Note: the PDK is modified. The flow below ran on IHP SG13G2 with a modified .lib file, in which the cells' delays, pin capacitances and power were randomly rescaled. The results are therefore not those of the original IHP SG13G2. The other PDK files (.lef, .gds, wire RC) are unchanged.

<file path="config.mk">
export PLATFORM = ihp-sg13g2
export DESIGN_NAME = rs_share_sched
export DESIGN_NICKNAME = d
export VERILOG_FILES = /design/src/rtl/rs_share_pkg.sv /design/src/rtl/rs_shared_adder.sv /design/src/rtl/rs_share_sched.sv
export SDC_FILE = /design/constraint.sdc
export NUM_CORES = 1
export LEC_CHECK = 0
export BUFFER_PORTS_ARGS = -buffer_cell sg13g2_buf_4
export CORE_UTILIZATION = 53
export DETAILED_ROUTE_END_ITERATION = 8
export GPL_TIMING_DRIVEN = 0
export LIB_FILES = /design/modified/sg13g2_stdcell_typ_1p20V_25C.lib
export PLACE_DENSITY = 0.9
export SLEW_MARGIN = 40
export SYNTH_ARGS = -nofsm -noshare
export SYNTH_HDL_FRONTEND = slang
export SYNTH_SLANG_ARGS = --single-unit
</file>
<file path="constraint.sdc">
create_clock -name clk -period 1.32 [get_ports clk]
set_input_delay 0.066 -clock clk [delete_from_list [all_inputs] [get_ports clk]]
set_output_delay 0.066 -clock clk [all_outputs]
set_load 0.02 [all_outputs]
</file>
<file path="src/rtl/rs_share_pkg.sv">
// -----------------------------------------------------------------------------
// rs_share_pkg
// Shared definitions for the shared-adder scheduler (rs_share_sched).
//   WIDTH_DEF / CNT_W_DEF : default operand width and op-counter width
//   CH0 / CH1             : channel identifiers, also the round-robin pointer values
//   stage_t               : stage-1 record {valid, chan, a, b[, sub]} at the default width
// Optional feature macro: RS_SHARE_SUB_EN (adds the subtract flag to the record).
// -----------------------------------------------------------------------------
package rs_share_pkg;

    localparam int WIDTH_DEF = 8;
    localparam int CNT_W_DEF = 16;

    localparam logic CH0 = 1'b0;
    localparam logic CH1 = 1'b1;

    // Record layout at the default width. The top re-declares the same layout
    // at its own WIDTH parameter so non-default widths stay consistent.
    typedef struct packed {
        logic                 valid;
        logic                 chan;
        logic [WIDTH_DEF-1:0] a;
        logic [WIDTH_DEF-1:0] b;
`ifdef RS_SHARE_SUB_EN
        logic                 sub;
`endif
    } stage_t;

endpackage

</file>
<file path="src/rtl/rs_shared_adder.sv">
// -----------------------------------------------------------------------------
// rs_shared_adder
// The single combinational adder shared by both channels.
//   i_a, i_b  : operands
//   i_sub     : (RS_SHARE_SUB_EN only) 1 -> a - b as a + ~b + 1
//   o_sum     : WIDTH-bit result (wraps)
//   o_carry   : carry-out; in subtract mode 1 means no borrow (a >= b)
// Optional feature macro: RS_SHARE_SUB_EN.
// -----------------------------------------------------------------------------
module rs_shared_adder #(
    parameter int WIDTH = 8
) (
    input  logic [WIDTH-1:0] i_a,
    input  logic [WIDTH-1:0] i_b,
`ifdef RS_SHARE_SUB_EN
    input  logic             i_sub,
`endif
    output logic [WIDTH-1:0] o_sum,
    output logic             o_carry
);

`ifdef RS_SHARE_SUB_EN
    logic [WIDTH-1:0] w_b_eff;

    // Subtract reuses the same adder: invert b and inject the +1 as carry-in.
    assign w_b_eff            = i_b ^ {WIDTH{i_sub}};
    assign {o_carry, o_sum}   = {1'b0, i_a} + {1'b0, w_b_eff} + {{WIDTH{1'b0}}, i_sub};
`else
    assign {o_carry, o_sum}   = {1'b0, i_a} + {1'b0, i_b};
`endif

endmodule

</file>
<file path="src/rtl/rs_share_sched.sv">
// -----------------------------------------------------------------------------
// rs_share_sched
// Two requesters share one adder. Round-robin arbiter grants at most one
// channel per cycle; the granted operands go through a 2-stage pipeline
// (operand register -> sum register) and return as a 1-cycle response pulse
// on the granted channel, two cycles after the transfer.
// Ports:
//   clk, rst_n                      clock, asynchronous active-low reset
//   reqN_valid / reqN_ready         request handshake (ready = granted, combinational)
//   reqN_a, reqN_b [, reqN_sub]     operands (sub only with RS_SHARE_SUB_EN)
//   rspN_valid                      1-cycle result pulse
//   rspN_sum, rspN_carry            result, held between pulses of that channel
//   busy                            an op is in stage 1 or stage 2
//   op_count                        completed ops, saturating
// Optional feature macro: RS_SHARE_SUB_EN (per-channel subtract request).
// -----------------------------------------------------------------------------
module rs_share_sched
    import rs_share_pkg::*;
#(
    parameter int WIDTH = WIDTH_DEF,
    parameter int CNT_W = CNT_W_DEF
) (
    input  logic             clk,
    input  logic             rst_n,
    input  logic             req0_valid,
    output logic             req0_ready,
    input  logic [WIDTH-1:0] req0_a,
    input  logic [WIDTH-1:0] req0_b,
`ifdef RS_SHARE_SUB_EN
    input  logic             req0_sub,
`endif
    input  logic             req1_valid,
    output logic             req1_ready,
    input  logic [WIDTH-1:0] req1_a,
    input  logic [WIDTH-1:0] req1_b,
`ifdef RS_SHARE_SUB_EN
    input  logic             req1_sub,
`endif
    output logic             rsp0_valid,
    output logic [WIDTH-1:0] rsp0_sum,
    output logic             rsp0_carry,
    output logic             rsp1_valid,
    output logic [WIDTH-1:0] rsp1_sum,
    output logic             rsp1_carry,
    output logic             busy,
    output logic [CNT_W-1:0] op_count
);

    typedef struct packed {
        logic             valid;
        logic             chan;
        logic [WIDTH-1:0] a;
        logic [WIDTH-1:0] b;
`ifdef RS_SHARE_SUB_EN
        logic             sub;
`endif
    } s1_t;

    logic             w_grant0;
    logic             w_grant1;
    logic             r_rr_ptr;
    s1_t              w_s1_next;
    s1_t              r_s1;
    logic             r_s2_valid;
    logic             r_s2_chan;
    logic [WIDTH-1:0] w_sum;
    logic             w_carry;
    logic [WIDTH-1:0] r_rsp0_sum;
    logic             r_rsp0_carry;
    logic [WIDTH-1:0] r_rsp1_sum;
    logic             r_rsp1_carry;
    logic [CNT_W-1:0] r_op_count;

    // Arbiter and stage-1 operand mux.
    // NOTE: every signal gets a default at the top of always_comb so no path leaves it unassigned (no latch).
    always_comb begin
        w_grant0  = 1'b0;
        w_grant1  = 1'b0;
        w_s1_next = '0;
        if (req0_valid && req1_valid) begin
            w_grant0 = (r_rr_ptr == CH0);
            w_grant1 = (r_rr_ptr == CH1);
        end else begin
            w_grant0 = req0_valid;
            w_grant1 = req1_valid;
        end
        w_s1_next.valid = w_grant0 | w_grant1;
        w_s1_next.chan  = w_grant1 ? CH1 : CH0;
        w_s1_next.a     = w_grant1 ? req1_a : req0_a;
        w_s1_next.b     = w_grant1 ? req1_b : req0_b;
`ifdef RS_SHARE_SUB_EN
        w_s1_next.sub   = w_grant1 ? req1_sub : req0_sub;
`endif
    end

    // NOTE: state is written with <= only, so every flop samples pre-edge values; reset is asynchronous.
    always_ff @(posedge clk or negedge rst_n) begin
        if (!rst_n) begin
            r_rr_ptr <= CH0;
            r_s1     <= '0;
        end else begin
            // Point away from whoever just won; hold when nobody was granted.
            if (w_grant0) begin
                r_rr_ptr <= CH1;
            end else if (w_grant1) begin
                r_rr_ptr <= CH0;
            end
            r_s1 <= w_s1_next;
        end
    end

    rs_shared_adder #(
        .WIDTH   (WIDTH)
    ) u_adder (
        .i_a     (r_s1.a),
        .i_b     (r_s1.b),
`ifdef RS_SHARE_SUB_EN
        .i_sub   (r_s1.sub),
`endif
        .o_sum   (w_sum),
        .o_carry (w_carry)
    );

    // Stage 2: the sum register is split per channel so each channel's result
    // holds until its own next response.
    always_ff @(posedge clk or negedge rst_n) begin
        if (!rst_n) begin
            r_s2_valid   <= 1'b0;
            r_s2_chan    <= CH0;
            r_rsp0_sum   <= '0;
            r_rsp0_carry <= 1'b0;
            r_rsp1_sum   <= '0;
            r_rsp1_carry <= 1'b0;
            r_op_count   <= '0;
        end else begin
            r_s2_valid <= r_s1.valid;
            r_s2_chan  <= r_s1.chan;
            if (r_s1.valid && (r_s1.chan == CH0)) begin
                r_rsp0_sum   <= w_sum;
                r_rsp0_carry <= w_carry;
            end
            if (r_s1.valid && (r_s1.chan == CH1)) begin
                r_rsp1_sum   <= w_sum;
                r_rsp1_carry <= w_carry;
            end
            // Count each response pulse; stick at all-ones.
            if (r_s2_valid && (r_op_count != '1)) begin
                r_op_count <= r_op_count + 1'b1;
            end
        end
    end

    assign req0_ready = w_grant0;
    assign req1_ready = w_grant1;
    assign rsp0_valid = r_s2_valid & (r_s2_chan == CH0);
    assign rsp1_valid = r_s2_valid & (r_s2_chan == CH1);
    assign rsp0_sum   = r_rsp0_sum;
    assign rsp0_carry = r_rsp0_carry;
    assign rsp1_sum   = r_rsp1_sum;
    assign rsp1_carry = r_rsp1_carry;
    assign busy       = r_s1.valid | r_s2_valid;
    assign op_count   = r_op_count;

endmodule

</file>
<file path="ihp-sg13g2_excerpts/config.mk">
# Some lines of ihp-sg13g2/config.mk
# A value set with ?= is a default, which the design's own settings replace.
export DONT_USE_CELLS += \
sg13g2_lgcp_1 \
sg13g2_sighold \
sg13g2_slgcp_1 \
sg13g2_dfrbp_2
export IO_PLACER_V ?= Metal2
export IO_PLACER_H ?= Metal3
export MIN_ROUTING_LAYER    ?= Metal2
export MAX_ROUTING_LAYER    ?= Metal5
</file>
<file path="ihp-sg13g2_excerpts/tech.lef">
# Some lines of ihp-sg13g2/lef/sg13g2_tech.lef
LAYER Metal2
  TYPE ROUTING ;
  DIRECTION VERTICAL ;
  PITCH 0.48 ;
  WIDTH 0.20 ;
END Metal2
LAYER Metal3
  TYPE ROUTING ;
  DIRECTION HORIZONTAL ;
  PITCH 0.42 ;
  WIDTH 0.20 ;
END Metal3
LAYER Metal4
  TYPE ROUTING ;
  DIRECTION VERTICAL ;
  PITCH 0.48 ;
  WIDTH 0.20 ;
END Metal4
LAYER Metal5
  TYPE ROUTING ;
  DIRECTION HORIZONTAL ;
  PITCH 0.42 ;
  WIDTH 0.20 ;
END Metal5
# Some lines of ihp-sg13g2/lef/sg13g2_stdcell.lef
SITE CoreSite
  CLASS CORE ;
  SIZE 0.48 BY 3.78 ;
END CoreSite
</file>
<file path="ihp-sg13g2_excerpts/setRC.tcl">
# Some lines of ihp-sg13g2/setRC.tcl
# Resistance in kohm and capacitance in pF, per um of wire. Final timing uses extracted values instead.
set_layer_rc -layer Metal2 -resistance 2.53519E-03 -capacitance 1.69121E-04
set_layer_rc -layer Metal3 -resistance 1.54329E-03 -capacitance 1.82832E-04
set_layer_rc -layer Metal4 -resistance 6.31424E-04 -capacitance 1.66454E-04
set_layer_rc -layer Metal5 -resistance 6.84051E-04 -capacitance 8.57431E-05
set_wire_rc -signal -resistance 2.07259E-03 -capacitance 1.73072E-04
set_wire_rc -clock -resistance 2.48603E-03 -capacitance 1.44812E-04
</file>
<file path="ihp-sg13g2_excerpts/modified/cells.lib">
/* modified .lib (not the original values) */
/* An excerpt, not the whole library; the values are the modified ones that the flow read. It holds,
   for a selection of cell families, the type with the most total area after synthesis of the first
   run. It also covers part of the worst setup path after layout of the first run. Some of that
   path's arcs have their delay table, with only the index points near the path's slews and loads.
   Of an arc's conditions, only those that set its delay on the path are kept. Further tables are
   examples, with their first few index points only. Other cells, attributes and tables are omitted.
   */
/* /design/modified/sg13g2_stdcell_typ_1p20V_25C.lib (modified) */
library (sg13g2_stdcell_typ_1p20V_25C) {
  delay_model : table_lookup;
  capacitive_load_unit (1,pf);
  leakage_power_unit : "1pW";
  time_unit : "1ns";
  voltage_unit : "1V";
  input_threshold_pct_fall : 50;
  input_threshold_pct_rise : 50;
  nom_voltage : 1.2;
  output_threshold_pct_fall : 50;
  output_threshold_pct_rise : 50;
  slew_lower_threshold_pct_fall : 20;
  slew_lower_threshold_pct_rise : 20;
  slew_upper_threshold_pct_fall : 80;
  slew_upper_threshold_pct_rise : 80;
  power_lut_template (POWER_7x7ds1) {
    variable_1 : input_transition_time;
    variable_2 : total_output_net_capacitance;
  }
  lu_table_template (TIMING_DELAY_7x7ds1) {
    variable_1 : input_net_transition;
    variable_2 : total_output_net_capacitance;
  }
  power_lut_template (passive_POWER_7x1ds1) {
    variable_1 : input_transition_time;
  }
  cell (sg13g2_a22oi_1) {
    area : 10.8486;
    cell_leakage_power : 112.481;
    pin (Y) {
      direction : "output";
      function : "!((A1*A2)+(B1*B2))";
      max_capacitance : 0.3;
      timing () {
        related_pin : "A1";
        timing_sense : negative_unate;
        timing_type : combinational;
        cell_rise (TIMING_DELAY_7x7ds1) {
          index_1 ("0.0186, 0.0966");
          index_2 ("0.001, 0.0234, 0.039");
          values ( \
            "0.0454233, 0.155862, 0.231622", \
            "0.0689035, 0.183839, 0.259913" \
          );
        }
      }
    }
    pin (A1) {
      direction : "input";
      capacitance : 0.00235874;
    }
    pin (A2) {
      direction : "input";
      capacitance : 0.00235272;
    }
    pin (B1) {
      direction : "input";
      capacitance : 0.00230878;
    }
    pin (B2) {
      direction : "input";
      capacitance : 0.0022917;
    }
  }
  cell (sg13g2_and4_1) {
    area : 14.5152;
    cell_leakage_power : 126.084;
    pin (X) {
      direction : "output";
      function : "(A*B*C*D)";
      max_capacitance : 0.3;
      timing () {
        related_pin : "D";
        timing_sense : positive_unate;
        timing_type : combinational;
        cell_rise (TIMING_DELAY_7x7ds1) {
          index_1 ("0.0966, 0.174");
          index_2 ("0.001, 0.0234, 0.039");
          values ( \
            "0.150857, 0.225763, 0.266623", \
            "0.169332, 0.24518, 0.28603" \
          );
        }
      }
    }
    pin (A) {
      direction : "input";
      capacitance : 0.00277263;
    }
    pin (B) {
      direction : "input";
      capacitance : 0.00292007;
    }
    pin (C) {
      direction : "input";
      capacitance : 0.00291469;
    }
    pin (D) {
      direction : "input";
      capacitance : 0.00292401;
    }
  }
  cell (sg13g2_buf_1) {
    area : 7.2576;
    cell_leakage_power : 63.9839;
    pin (X) {
      direction : "output";
      function : "A";
      max_capacitance : 0.3;
    }
    pin (A) {
      direction : "input";
      capacitance : 0.00196915;
    }
  }
  cell (sg13g2_buf_2) {
    area : 9.072;
    pin (X) {
      direction : "output";
      function : "A";
      max_capacitance : 0.6;
      timing () {
        related_pin : "A";
        timing_sense : positive_unate;
        timing_type : combinational;
        cell_fall (TIMING_DELAY_7x7ds1) {
          index_1 ("0.0186, 0.0966");
          index_2 ("0.001, 0.0468");
          values ( \
            "0.0512801, 0.102957", \
            "0.0817561, 0.134525" \
          );
        }
      }
    }
    pin (A) {
      direction : "input";
      capacitance : 0.00227876;
    }
  }
  cell (sg13g2_dfrbpq_1) {
    area : 48.9888;
    cell_leakage_power : 265.468;
    pin (Q) {
      direction : "output";
      function : "IQ";
      max_capacitance : 0.3;
      timing () {
        related_pin : "CLK";
        timing_sense : non_unate;
        timing_type : rising_edge;
        cell_rise (TIMING_DELAY_7x7ds1) {
          index_1 ("0.0186, 0.0966, 0.174");
          index_2 ("0.0234, 0.039, 0.0648");
          values ( \
            "0.254789, 0.304603, 0.387253", \
            "0.298657, 0.348604, 0.430843", \
            "0.328037, 0.377972, 0.460198" \
          );
        }
      }
    }
    pin (CLK) {
      direction : "input";
      capacitance : 0.00293586;
      internal_power () {
        rise_power (passive_POWER_7x1ds1) {
          index_1 ("0.0186, 0.0966");
          values ( \
            "0.00872697, 0.0084218" \
          );
        }
      }
    }
    pin (D) {
      direction : "input";
      capacitance : 0.0015048;
    }
    pin (RESET_B) {
      direction : "input";
      capacitance : 0.00539186;
    }
    ff (IQ,IQN) {
      clear : "RESET_B'";
      clocked_on : "CLK";
      next_state : "D";
    }
  }
  cell (sg13g2_inv_1) {
    area : 5.4432;
    cell_leakage_power : 45.9923;
    pin (Y) {
      direction : "output";
      function : "!(A)";
      max_capacitance : 0.3;
      timing () {
        related_pin : "A";
        timing_sense : negative_unate;
        timing_type : combinational;
        cell_rise (TIMING_DELAY_7x7ds1) {
          index_1 ("0.0186, 0.0966, 0.174");
          index_2 ("0.001, 0.0234");
          values ( \
            "0.0160405, 0.0662196", \
            "0.0310701, 0.0993556", \
            "0.0385783, 0.125603" \
          );
        }
      }
    }
    pin (A) {
      direction : "input";
      capacitance : 0.0026954;
    }
  }
  cell (sg13g2_mux2_1) {
    area : 18.144;
    cell_leakage_power : 110.853;
    pin (X) {
      direction : "output";
      function : "(!S*A0)+(S*A1)";
      max_capacitance : 0.3;
      timing () {
        related_pin : "A0";
        timing_sense : positive_unate;
        timing_type : combinational;
        cell_rise (TIMING_DELAY_7x7ds1) {
          index_1 ("0.0186, 0.0966, 0.174");
          index_2 ("0.001, 0.0234, 0.039");
          values ( \
            "0.0762072, 0.144328, 0.187146", \
            "0.110464, 0.178905, 0.221816", \
            "0.133775, 0.203078, 0.246127" \
          );
        }
      }
      internal_power () {
        related_pin : "S";
        rise_power (POWER_7x7ds1) {
          index_1 ("0.0186, 0.0966, 0.174");
          index_2 ("0.001, 0.0234, 0.039");
          values ( \
            "0.00726142, 0.0075659, 0.0075879", \
            "0.00718834, 0.00747738, 0.0075241", \
            "0.00716338, 0.00739578, 0.00744506" \
          );
        }
      }
    }
    pin (A0) {
      direction : "input";
      capacitance : 0.00244688;
    }
    pin (A1) {
      direction : "input";
      capacitance : 0.00253846;
    }
    pin (S) {
      direction : "input";
      capacitance : 0.00444427;
    }
  }
  cell (sg13g2_nand2_1) {
    area : 7.2576;
    cell_leakage_power : 36.5605;
    pin (Y) {
      direction : "output";
      function : "!(A*B)";
      max_capacitance : 0.3;
    }
    pin (A) {
      direction : "input";
      capacitance : 0.00219331;
    }
    pin (B) {
      direction : "input";
      capacitance : 0.00226337;
    }
  }
  cell (sg13g2_nand4_1) {
    area : 10.8864;
    pin (Y) {
      direction : "output";
      function : "!(A*B*C*D)";
      max_capacitance : 0.3;
      timing () {
        related_pin : "A";
        timing_sense : negative_unate;
        timing_type : combinational;
        cell_fall (TIMING_DELAY_7x7ds1) {
          index_1 ("0.0186, 0.0966, 0.174");
          index_2 ("0.001, 0.0234");
          values ( \
            "0.0417138, 0.172433", \
            "0.0607972, 0.196736", \
            "0.0742432, 0.221004" \
          );
        }
      }
      timing () {
        related_pin : "D";
        timing_sense : negative_unate;
        timing_type : combinational;
        cell_rise (TIMING_DELAY_7x7ds1) {
          index_1 ("0.0186, 0.0966, 0.174");
          index_2 ("0.001, 0.0234");
          values ( \
            "0.0249491, 0.0730847", \
            "0.0493323, 0.105089", \
            "0.063916, 0.131696" \
          );
        }
      }
    }
    pin (A) {
      direction : "input";
      capacitance : 0.00218198;
    }
    pin (B) {
      direction : "input";
      capacitance : 0.00228786;
    }
    pin (C) {
      direction : "input";
      capacitance : 0.00230209;
    }
    pin (D) {
      direction : "input";
      capacitance : 0.0022795;
    }
  }
  cell (sg13g2_nor2_1) {
    area : 7.2576;
    cell_leakage_power : 62.1926;
    pin (Y) {
      direction : "output";
      function : "!(A+B)";
      max_capacitance : 0.3;
    }
    pin (A) {
      direction : "input";
      capacitance : 0.00334475;
    }
    pin (B) {
      direction : "input";
      capacitance : 0.00321097;
    }
  }
  cell (sg13g2_nor4_2) {
    area : 21.7728;
    pin (Y) {
      direction : "output";
      function : "!(A+B+C+D)";
      max_capacitance : 0.6;
      timing () {
        related_pin : "A";
        timing_sense : negative_unate;
        timing_type : combinational;
        cell_rise (TIMING_DELAY_7x7ds1) {
          index_1 ("0.0186, 0.0966");
          index_2 ("0.001, 0.0468");
          values ( \
            "0.0922993, 0.320475", \
            "0.113428, 0.34206" \
          );
        }
      }
    }
    pin (A) {
      direction : "input";
      capacitance : 0.00633477;
    }
    pin (B) {
      direction : "input";
      capacitance : 0.00628888;
    }
    pin (C) {
      direction : "input";
      capacitance : 0.00623927;
    }
    pin (D) {
      direction : "input";
      capacitance : 0.00608737;
    }
  }
  cell (sg13g2_o21ai_1) {
    area : 9.072;
    cell_leakage_power : 77.2504;
    pin (Y) {
      direction : "output";
      function : "!((A1+A2)*B1)";
      max_capacitance : 0.3;
      timing () {
        related_pin : "A1";
        timing_sense : negative_unate;
        timing_type : combinational;
        cell_rise (TIMING_DELAY_7x7ds1) {
          index_1 ("0.0186, 0.0966");
          index_2 ("0.001, 0.0234");
          values ( \
            "0.0741941, 0.248226", \
            "0.105837, 0.284196" \
          );
        }
      }
    }
    pin (A1) {
      direction : "input";
      capacitance : 0.00259609;
    }
    pin (A2) {
      direction : "input";
      capacitance : 0.00257226;
    }
    pin (B1) {
      direction : "input";
      capacitance : 0.00247142;
    }
  }
  cell (sg13g2_or4_1) {
    area : 14.5152;
    cell_leakage_power : 103.01;
    pin (X) {
      direction : "output";
      function : "(A+B+C+D)";
      max_capacitance : 0.3;
      timing () {
        related_pin : "A";
        timing_sense : positive_unate;
        timing_type : combinational;
        cell_rise (TIMING_DELAY_7x7ds1) {
          index_1 ("0.0186, 0.0966");
          index_2 ("0.001, 0.0234, 0.039");
          values ( \
            "0.0439075, 0.0891742, 0.117894", \
            "0.0719095, 0.117077, 0.145807" \
          );
        }
      }
    }
    pin (A) {
      direction : "input";
      capacitance : 0.00266549;
    }
    pin (B) {
      direction : "input";
      capacitance : 0.00257206;
    }
    pin (C) {
      direction : "input";
      capacitance : 0.00253832;
    }
    pin (D) {
      direction : "input";
      capacitance : 0.00245376;
    }
  }
  cell (sg13g2_xnor2_1) {
    area : 14.5152;
    cell_leakage_power : 130.494;
    pin (Y) {
      direction : "output";
      function : "!(A^B)";
      max_capacitance : 0.3;
      timing () {
        related_pin : "B";
        timing_sense : positive_unate;
        timing_type : combinational;
        when : "A";
        cell_rise (TIMING_DELAY_7x7ds1) {
          index_1 ("0.0186, 0.0966");
          index_2 ("0.001, 0.0234");
          values ( \
            "0.0687526, 0.136245", \
            "0.101334, 0.170349" \
          );
        }
      }
      internal_power () {
        related_pin : "B";
        rise_power (POWER_7x7ds1) {
          index_1 ("0.0186, 0.0966");
          index_2 ("0.001, 0.0234, 0.039");
          values ( \
            "0.00620463, 0.00617885, 0.00603808", \
            "0.00594163, 0.00606459, 0.00603471" \
          );
        }
      }
    }
    pin (A) {
      direction : "input";
      capacitance : 0.00477852;
    }
    pin (B) {
      direction : "input";
      capacitance : 0.00432506;
    }
  }
}
</file>
(results with the modified .lib)
Yosys cells after proc, flatten, opt, wreduce, memory -nomap -nowiden

Cells that the tools add are included.

Bits in registers: 55
Bits in latches: 0
RAM bits: 0
ROM bits: 0
Output and inout port bits: 39
Memories: 0

Add/sub/neg operators: 2
Multipliers: 0
Divide/modulo/power cells: 0
Magnitude comparators: 0
Equality and inequality tests: 1
Shifts and indexed selects: 0
Multiplexer cells: 7
Bitwise operators: 7
Reductions and logical operators: 5

Operators with widths:

| operator                                      | number |
|---|---|
| adder 16 x 1 -> 16 bit, second input constant | 1 |
| two-way mux 8 bit                             | 2 |
| != test 16 bit, second input constant         | 1 |
| adder 8 x 8 -> 9 bit                          | 1 |
| two-way mux 1 bit                             | 5 |
| logical AND 1 bit                             | 4 |
| NOT 1 bit                                     | 3 |
| bitwise AND 1 bit                             | 2 |
| bitwise OR 1 bit                              | 2 |
| nonzero test 2 bit                            | 1 |

Logic depth before layout (Yosys ltp)

Gate-level depths: netlist of the first run.

Depth after elaboration: 4
Mapped depth: 7

By module

Synthesis of the first run repeated with hierarchy kept, for this count alone.

Cells, all modules: 234
Area total of the unflattened synthesis: 4726.4 sq um

Modules (own cells, without submodules):

| module          | times used | cells each | area each (sq um) |
|---|---|---|---|
| rs_share_sched  | 1          | 167        | 4057.0 |
| rs_shared_adder | 1          | 67         | 669.4 |

Worst setup path before layout of the first run

No wires, ideal clock.

Kind: register to register
From: register r_op_count[0] (netlist: op_count[0])
To: register r_op_count[3] (netlist: op_count[3])
Library setup time: 146 ps
Arrival: 1044 ps
Required time: 1174 ps
Setup slack: 129 ps
Cell stages (with the launch flop): 7
Buffers on the path: 0
Cells stage by stage: dfrbpq_1 > and4_1 > nand4_1 > nor4_2 > nor2_2 > nand4_1 > xnor2_1

Word-level cells in the longest chain between the ends: 2
Elaborated cells on any way between the ends: 3
Classes of those cells: add/sub: 1; eq/ne: 1; reduce/logical: 1

RTL lines:

| item                                                                           | RTL line              | text |
|---|---|---|
| start, declared                                                                | rs_share_sched.sv:72  | `logic [CNT_W-1:0] r_op_count;` |
| start signal, assigned                                                         | rs_share_sched.sv:148 | `r_op_count <= r_op_count + 1'b1;` |
| parallel branches: the longest is 2 deep, another holds adder 16 x 1 -> 16 bit | n/a                   |  |

Several ways; the timed one is not identified.
A chain may end at the register's enable or synchronous reset.

Worst setup path in the final report of the first run

Same ends and word-level chain as after synthesis.

Use of the excerpt's cells after synthesis of the first run

Instances and area:

| cell             | number | total area (sq um) |
|---|---|---|
| dfrbpq_1         | 55     | 2694.4 |
| xnor2_1          | 23     | 333.8 |
| mux2_1           | 17     | 308.4 |
| nand2_1          | 30     | 217.7 |
| o21ai_1          | 20     | 181.4 |
| nand4_1          | 8      | 87.1 |
| nor2_1           | 10     | 72.6 |
| inv_1            | 11     | 59.9 |
| or4_1            | 4      | 58.1 |
| a22oi_1          | 5      | 54.2 |
| buf_1            | 6      | 43.5 |
| nor4_2           | 2      | 43.5 |
| and4_1           | 2      | 29.0 |
| other types (15) | 38     | 411.9 |
| all cells        | 231    | 4595.7 |

Cell delays on the worst setup path of the routed design of the first run

Loads are pin plus wire capacitance. Wire resistance can move a delay away from a plain table lookup.

Kind: register to register
Clock arrival at the launching flip-flop: 0.1861 ns

Arcs:

| cell     | arc    | transitions | wire delay to the input (ns) | input slew (ns) | fanout | load (pF) | arc delay (ns) | output arrival (ns) |
|---|---|---|---|---|---|---|---|---|
| dfrbpq_1 | CLK->Q | rise->rise  | 0.0000                       | 0.0387          | 6      | 0.0255    | 0.2726         | 0.4588 |
| and4_1   | D->X   | rise->rise  | 0.0003                       | 0.1258          | 4      | 0.0122    | 0.1952         | 0.6544 |
| nand4_1  | A->Y   | rise->fall  | 0.0001                       | 0.0652          | 1      | 0.0031    | 0.0658         | 0.7203 |
| buf_2    | A->X   | fall->fall  | 0.0000                       | 0.0576          | 4      | 0.0232    | 0.0915         | 0.8118 |
| nor4_2   | A->Y   | fall->rise  | 0.0006                       | 0.0404          | 2      | 0.0151    | 0.1686         | 0.9810 |
| nor2_2   | B->Y   | rise->fall  | 0.0002                       | 0.1521          | 8      | 0.0305    | 0.0975         | 1.0786 |
| nand4_1  | D->Y   | fall->rise  | 0.0005                       | 0.0667          | 1      | 0.0063    | 0.0524         | 1.1316 |
| xnor2_1  | B->Y   | rise->rise  | 0.0000                       | 0.0432          | 1      | 0.0036    | 0.0869         | 1.2185 |

Arrival: 1.2185 ns
Required time: 1.3613 ns
Setup slack: 0.1428 ns

(results with the modified .lib)
==> qor.yml, run 1 <==
outcome:
  outcome: "finished clean"
timing:
  fmax_mhz: 849
  tns_ns: 0
  drv_slew: 0
  fin_crit_ns: 1.18
  rsz0062_at_grt: "false"
  tightest_slew_ns: 0.261
  slew_headroom_pct: 89.6
  drv_fanout: 0
  setup_violations: 0
  period_share_pct: 89.2
  finalHoldViolCount: 0
  skew_ns: 0.00306
setup_path:
  crit_chain: "and4_1, nand4_1, buf_2, nor4_2, nor2_2, nand4_1, xnor2_1"
  crit_slowest_cell: "dfrbpq_1"
  cp-start-kind: "flop"
  max_stage_delay_ns: 0.27
  crit_family: "simple AND/OR/NAND/NOR gates"
  cp.depth: 7
  required_ns: 1.36
  crit_top_cell: "nand4_1"
  arrival_ns: 1.22
  crit_fanout: 8
  path_class: "reg2reg"
  end_kind: "flop"
  cp_num_buf_inv: 1
  reg2reg_depth: 7
drt:
  drc: 0
  vias_per_cell: 5.84
  first_pass_iters: 4
  vias: 1944
  drtAntennaViolNets: 0
  drt_iter0_drc: 123
  wl_per_cell_um: 24.6
  wl_mm: 8.18
layout:
  areaGrowthSynthToFinish_pct: 29.5
  diodes: 0
  drive_above_1_share_pct: 27.3
  fin_nets: 370
  final_cell_mix: "buf_4 (84), dfrbpq_1 (55), nand2_1 (30)"
  fin_util_pct: 70.8
  layout_commonest_cell: "buf_4"
hold_path:
  hp-class: "in2reg"
  hold_depth: 2
logic_synthesis:
  synth_area_per_cell_sq_um: 19.9
  synth-main-ff-cell: "dfrbpq_1"
  synthTopCellsByArea: "dfrbpq_1 (59%), xnor2_1 (7.3%), mux2_1 (6.7%)"
  yosys_warnings: 1
  synth_top_cell_by_area: "dfrbpq_1"
  ys_ff_latch: 55
  synth_nets: 267
  syn-instance-count: 231
  synth_top_area_share_pct: 58.6
  seq_area_frac_synth_pct: 58.6
  netlist_area_sq_um: 4600
  yosysUniqueCellTypes: 28
grt:
  grt_antenna_before_repair: 0
  grt_pass1_vias: 1991
  grt_max_degree: 9
  grt_pass1_wl_mm: 12.9
  grt_usage_pct: 7.24
  overflow: 0
floorplan:
  core-area_sq_um: 8400
  die_area_sq_um: 16400
  pin_count: 75
  initial_utilization_pct: 54.7
  die_y_um: 128
  nWellTaps: 0
  fp.dieW_um: 128
  num_rows: 24
run:
  drv_cap: 0
power_and_ir_drop:
  power_leakage_uw: 0.142
  powerDensity_nw_per_um2: 641
  peakVddDrop_v: 0.00504
placed_design:
  place.gp.congestion: 0.530
  hpwl_mm: 6.65
  portBuffers: 74
clock_tree:
  clock_sinks: 55
  path_clk_slew_ns: 0.04
  cts.path.max_buffers: 2
  holdBufCountCts: 0
  clock_latency_ns: 0.19
  cts_tree: "done"
  cts_resized: 0
  cts-root-buf: "buf_4"
  numCtsBuffers: 9
  htree_levels: 3
  cts_setup_buffers: 0
-- path summary, 6_finish.rpt --
kind	start	endpoint	slack [ns]
worst max register to register	op_count[0]	op_count[3]	0.14
min in group asynchronous	rst_n	rsp1_sum[5]	0.16
worst min-delay path	req0_valid	r_s1[17]	0.02
worst min register to register	r_s1[16]	r_s2_chan	0.29
max in group asynchronous	rst_n	r_s1[0]	0.69
worst max-delay path	op_count[0]	op_count[3]	0.14
-- logic make-up (layout without fill, tap and decap cells) --
kind of cell,Yosys count,in the layout,synth area share (%)
flops,55,55,58.6
xor+xnor,27,27,8.53
simple gates,81,81,16.4
buf+inv,17,119,2.25
compound gates,34,34,7.50
mux,17,17,6.71
-- cell type report --
class,instances,area (sq um)
sequential,55,2690
fill,374,2450
multi-input combinational,159,1800
timing repair buffer,92,1210
clock buffer,10,145
inverter,11,59.9
buffer,6,43.5
-- synthesized netlist by cell type, types with 3 or more instances --
cell type,number
a21o_1,3
a21oi_1,3
a22oi_1,5
buf_1,6
dfrbpq_1,55
inv_1,11
mux2_1,17
nand2_1,30
nand3_1,5
nand4_1,8
nor2_1,10
nor4_1,3
o21ai_1,20
or2_1,6
or4_1,4
xnor2_1,23
xor2_1,4
-- through the flow --
stage               std cells  hold WS (ns)  area (sq um)  setup WS, ns  total power (uW)
floorplan                 231         0.159          4600         0.129              2730
global placement          305         0.218          5670         0.107              3200
detailed placement        320         0.226          5780        0.0625              3260
CTS                       330        0.0223          5920        0.0400              3850
global route              333        0.0123          5950        0.0568              4010
finish                    333        0.0248          5950         0.143              3810
-- metal layers --
layer   GRT usage, %  wire length [um]  up-vias
Metal1             -                 -     1056
Metal2          18.4              4180      823
Metal3          11.0              3610       65
Metal4         0.496               394        0
Metal5             0                 0        -
-- flip-flops by register name (all words and copies together) (netlist names) --
signal,cells
op_count,16
r_rr_ptr,1
r_s1,18
r_s2_chan,1
r_s2_valid,1
rsp0_carry,1
rsp0_sum,8
rsp1_carry,1
rsp1_sum,8
-- power by group --
| group | total [uW] | internal [uW] | switching (uW) |
|---|---|---|---|
| Sequential | 2280 | 2110 | 162 |
| Combinational | 948 | 479 | 469 |
| Clock | 587 | 254 | 333 |
Power figures use the tool's default switching activity.
==> run 2: changes to the inputs <==
CORE_ASPECT_RATIO = 1.75   (was unset)
clock period = 1.2 ns   (was 1.32 ns; I/O delays follow)
(results with the modified .lib)
==> run 2 against run 1 <==
  * Global-route usage grew 0.090 points
  * Combinational power increased by 14%
  * Total power increased by 11%
  * Register-to-register slack got worse by 0.09 ns
  * Sequential share of layout area decreased by 0.87 points
  * Cell area rose by 2.2%
  * Clock skew hardly changed
  * Critical path type unchanged
  * Largest cell class unchanged
  * Core utilization grew 0.96 points
  * First-iteration DRC count increased by 2.4%
  * Routed wire length up 1.2%
  * Critical endpoint is now op_count[8]
  * Worst setup slack lost 0.085 ns
  * Cell count increased by 3.6%
==> qor.yml, run 2 (synthesis results as in run 1) <==
outcome:
  outcome: "finished clean"
grt:
  grt_antenna_before_repair: 0
  grt_usage_pct: 7.33
  metal3_usage_pct: 9.58
  gr-usage-metal4_pct: 0
  grt_pass1_wl_mm: 13.0
  grt_pass1_vias: 2004
  overflow: 0
  grt.busiest_layer: "Metal2"
  metal2_usage_pct: 21.2
  grt_max_degree: 9
clock_tree:
  cts-root-buf: "buf_4"
  cts_tree: "done"
  clock_sinks: 55
  cts.path.max_buffers: 2
  clock_latency_ns: 0.18
  htree_levels: 3
  path_clk_slew_ns: 0.04
  numCtsBuffers: 9
setup_path:
  cp-start-kind: "flop"
  cp_num_buf_inv: 3
  required_ns: 1.24
  crit_family: "simple AND/OR/NAND/NOR gates"
  path_class: "reg2reg"
  arrival_ns: 1.18
  end_kind: "flop"
  crit_slowest_cell: "dfrbpq_2"
  crit_fanout: 5
  max_stage_delay_ns: 0.24
  crit_top_cell: "buf_1"
  crit_chain: "and4_2, nand4_1, buf_2, nor4_2, buf_1, nor3_2, buf_1, nand2_1, xnor2_1"
floorplan:
  initial_utilization_pct: 54.2
  die_y_um: 158
  core-area_sq_um: 8480
  die_area_sq_um: 16700
  num_rows: 32
  pin_count: 75
  nWellTaps: 0
  fp.dieW_um: 105
drt:
  drt_iter0_drc: 126
  wl_per_cell_um: 24.0
  vias_per_cell: 5.73
  first_pass_iters: 4
  drtAntennaViolNets: 0
  drc: 0
  wl_mm: 8.28
  vias: 1978
timing:
  tns_ns: 0
  setup_violations: 0
  setup_ws_ns: 0.0577
  holdWs_ns: 0.0578
  skew_ns: 0.00325
  period_share_pct: 95.2
  drv_slew: 0
  finalHoldViolCount: 0
  fin_crit_ns: 1.14
  slew_headroom_pct: 88.6
  fmax_mhz: 875
  tightest_slew_ns: 0.286
  drv_fanout: 0
placed_design:
  place.gp.congestion: 0.529
  place_ws_ns: -0.0953
  portBuffers: 74
  hpwl_mm: 6.63
layout:
  areaGrowthSynthToFinish_pct: 32.3
  drive_above_1_share_pct: 29.0
  diodes: 0
  final_cell_mix: "buf_4 (84), dfrbpq_1 (51), nand2_1 (30)"
  largest_reg_flops: 18
  top_register: "r_s1"
  fin_nets: 382
  layout_commonest_cell: "buf_4"
run:
  drv_cap: 0
hold_path:
  hp-class: "in2reg"
power_and_ir_drop:
  power_leakage_uw: 0.137
  peakVddDrop_v: 0.00310
  powerDensity_nw_per_um2: 694
run 2: power breakdown:
part / internal [uW] / switching [uW]
registers: 2340 / 166
clock network: 279 / 356
logic: 552 / 529
total: 3170 / 1050
run 2: metal layers:
layer / wire length, um / vias up / share of wire, %
Metal1: - / 1074 / -
Metal2: 4970 / 873 / 60
Metal3: 3160 / 31 / 38
Metal4: 144 / 0 / 1.7
Metal5: 0 / - / 0
run 2: repair_timing:
item / 4_1_cts / 5_1_grt
hold endpoints to repair: 0 / 2
hold buffers: 0 / 3
setup buffers: 4 / 8
pin swaps: 2 / 3
gates resized for setup: 1 / 6
endpoints found under the setup margin: 17 / 21
run 2: worst paths after layout:
kind,slack [ns],startpoint,depth (start not counted),end
setup / recovery,0.06,op_count[1],9,op_count[8]
hold / removal,0.06,req0_a[7],2,r_s1[15]
setup reg to reg,0.06,op_count[1],9,op_count[8]
hold reg to reg,0.29,r_s1[16],0,r_s2_chan
max in group asynchronous,0.70,rst_n,3,rsp0_sum[6]
min in group asynchronous,0.20,rst_n,2,r_s2_chan
run 2: final cells by class:
class | count | area [sq um]
inverter | 11 | 59.9
fill | 383 | 2400
multi-input combinational | 159 | 1800
timing repair buffer | 104 | 1330
sequential | 55 | 2700
clock buffer | 10 | 145
buffer | 6 | 43.5
run 2: stage by stage:
step | cells | area [sq um] | total power (uW) | util [%]
after global placement | 305 | 5670 | 3520 | 66.9
after floorplan | 231 | 4600 | 3000 | -
after CTS | 334 | 5960 | 4220 | 70.3
after detailed placement | 320 | 5780 | 3570 | 68.2
final | 345 | 6080 | 4220 | 71.7
after global routing | 345 | 6080 | 4450 | 71.7
==> run 3: changes to the inputs <==
CORE_MARGIN = 17   (was unset)
CORE_UTILIZATION = 48   (was 53)
PLACE_DENSITY = 0.86   (was 0.9)
clock period = 1 ns   (was 1.2 ns; I/O delays follow)
(results with the modified .lib)
==> run 3 against run 2 <==
  * The run now ends with setup timing unresolved
  * Sequential share of layout area decreased by 1.2 points
  * Hold slack worse by 0.030 ns
  * Critical endpoint is now rsp0_sum[7]
  * Count of clock-buffer cells in the layout increased by 6
  * Largest cell class unchanged
  * Critical path depth did not move
  * Worst setup slack worse by 0.16 ns
  * Routed wire length rose by 8.5%
  * Total power rose by 24%
  * Clock skew up 0.00091 ns
  * Global-route usage fell by 0.060 points
  * Largest power group unchanged
  * First-iteration DRC count down 29%
  * Highest routed layer unchanged
==> qor.yml, run 3 (synthesis results as in run 1) <==
setup_path:
  required_ns: 1.05
  arrival_ns: 1.15
  cp-start-kind: "flop"
  end_kind: "flop"
  reg2reg_depth: 9
  crit_fanout: 6
  path_class: "reg2reg"
power_and_ir_drop:
  powerDensity_nw_per_um2: 833
  total_power_uw: 5230
  peakVddDrop_v: 0.00426
  power_leakage_uw: 0.158
layout:
  layout_commonest_cell: "buf_4"
  drive_above_1_share_pct: 34.9
  top_register: "r_s1"
  fillers: 446
  final_cell_mix: "buf_4 (85), dfrbpq_1 (42), buf_1 (37)"
  diodes: 0
  seqCellArea_sq_um: 2720
  fin_nets: 392
  largest_reg_flops: 18
  areaGrowthSynthToFinish_pct: 36.7
  multi_input_area_sq_um: 1860
grt:
  grt_pass1_wl_mm: 13.6
  grt_antenna_before_repair: 0
  grt_pass1_vias: 2043
  grt_usage_pct: 7.27
  overflow: 0
  grt_max_degree: 9
hold_path:
  hold_depth: 2
  hp-class: "in2reg"
timing:
  tns_ns: -1.40
  fmax_mhz: 910
  skew_ns: 0.00416
  drv_slew: 0
  holdWs_ns: 0.0277
  slew_headroom_pct: 89.7
  fin_crit_ns: 1.10
  setup_violations: 24
  period_share_pct: 110
  rsz0062_at_grt: "true"
  tightest_slew_ns: 0.259
  finalHoldViolCount: 0
  drv_fanout: 0
  setup_ws_ns: -0.0983
outcome:
  violations: "setup timing"
  outcome: "finished with violations"
floorplan:
  fp.dieW_um: 108
  pin_count: 75
  die_y_um: 163
  core-area_sq_um: 9160
  num_rows: 33
  die_area_sq_um: 17600
  nWellTaps: 0
  initial_utilization_pct: 50.2
clock_tree:
  cts-root-buf: "buf_4"
  htree_levels: 3
  clock_sinks: 55
  cts.path.max_buffers: 2
  path_clk_slew_ns: 0.04
  clock_latency_ns: 0.19
  cts_tree: "done"
  numCtsBuffers: 9
drt:
  vias_per_cell: 5.68
  vias: 2051
  first_pass_iters: 4
  wl_per_cell_um: 24.9
  drc: 0
  drt_iter0_drc: 90
  wl_mm: 8.99
  drtAntennaViolNets: 0
placed_design:
  portBuffers: 74
  place.gp.congestion: 0.541
  hpwl_mm: 6.79
  place_ws_ns: -0.207
run:
  drv_cap: 0
-- run 3: final timing paths --
check	start	end	slack [ns]
setup / recovery	r_s1[1]	rsp0_sum[7]	-0.1
hold / removal	req1_valid	r_rr_ptr	0.03
setup reg to reg	r_s1[1]	rsp0_sum[7]	-0.1
hold reg to reg	r_s1[16]	r_s2_chan	0.27
max in group asynchronous	rst_n	op_count[14]	0.22
min in group asynchronous	rst_n	op_count[5]	0.16
-- run 3: metal layers --
layer   track usage (%)  up-vias  wire [um]
Metal2             20.5      899       5170
Metal3             9.60       47       3420
Metal4                0        0        394
Metal5                0        -          0
Metal1                -     1105          -
-- run 3: final cells by class --
cell class | instances | area share, %
buffer | 5 | 0.578
clock buffer | 16 | 3.00
inverter | 11 | 0.953
multi-input combinational | 159 | 29.6
sequential | 55 | 43.3
timing repair buffer | 115 | 22.6
-- run 3: metrics by stage --
step           std cells  area, sq um  utilization, %
6_report             361         6280            68.6
4_1_cts              357         6200            67.7
5_1_grt              361         6280            68.6
3_3_place_gp         305         5690            62.1
2_1_floorplan        231         4610               -
3_5_place_dp         320         5800            63.3
-- run 3: worst max-delay path, stage by stage, from the launching register on --
cell	delay [ns]
dfrbpq_2	0.22
a22oi_1	0.06
or2_1	0.08
a221oi_1	0.11
buf_2	0.12
nor4_2	0.04
nor4_2	0.11
buf_2	0.10
or4_1	0.06
nand4_1	0.07
-- run 3: repair_timing --
item                                    in CTS  in global routing
hold buffers                                 2                  0
endpoints found under the setup margin      36                 35
setup buffers                               20                  4
cloned                                       0                  0
pin swaps                                   20                 13
hold endpoints to repair                     1                  0
resized for setup                           10                 19
-- run 3: report_power, final --
part	internal, uW	switching [uW]
Combinational	693	700
Sequential	2810	178
Clock	397	457
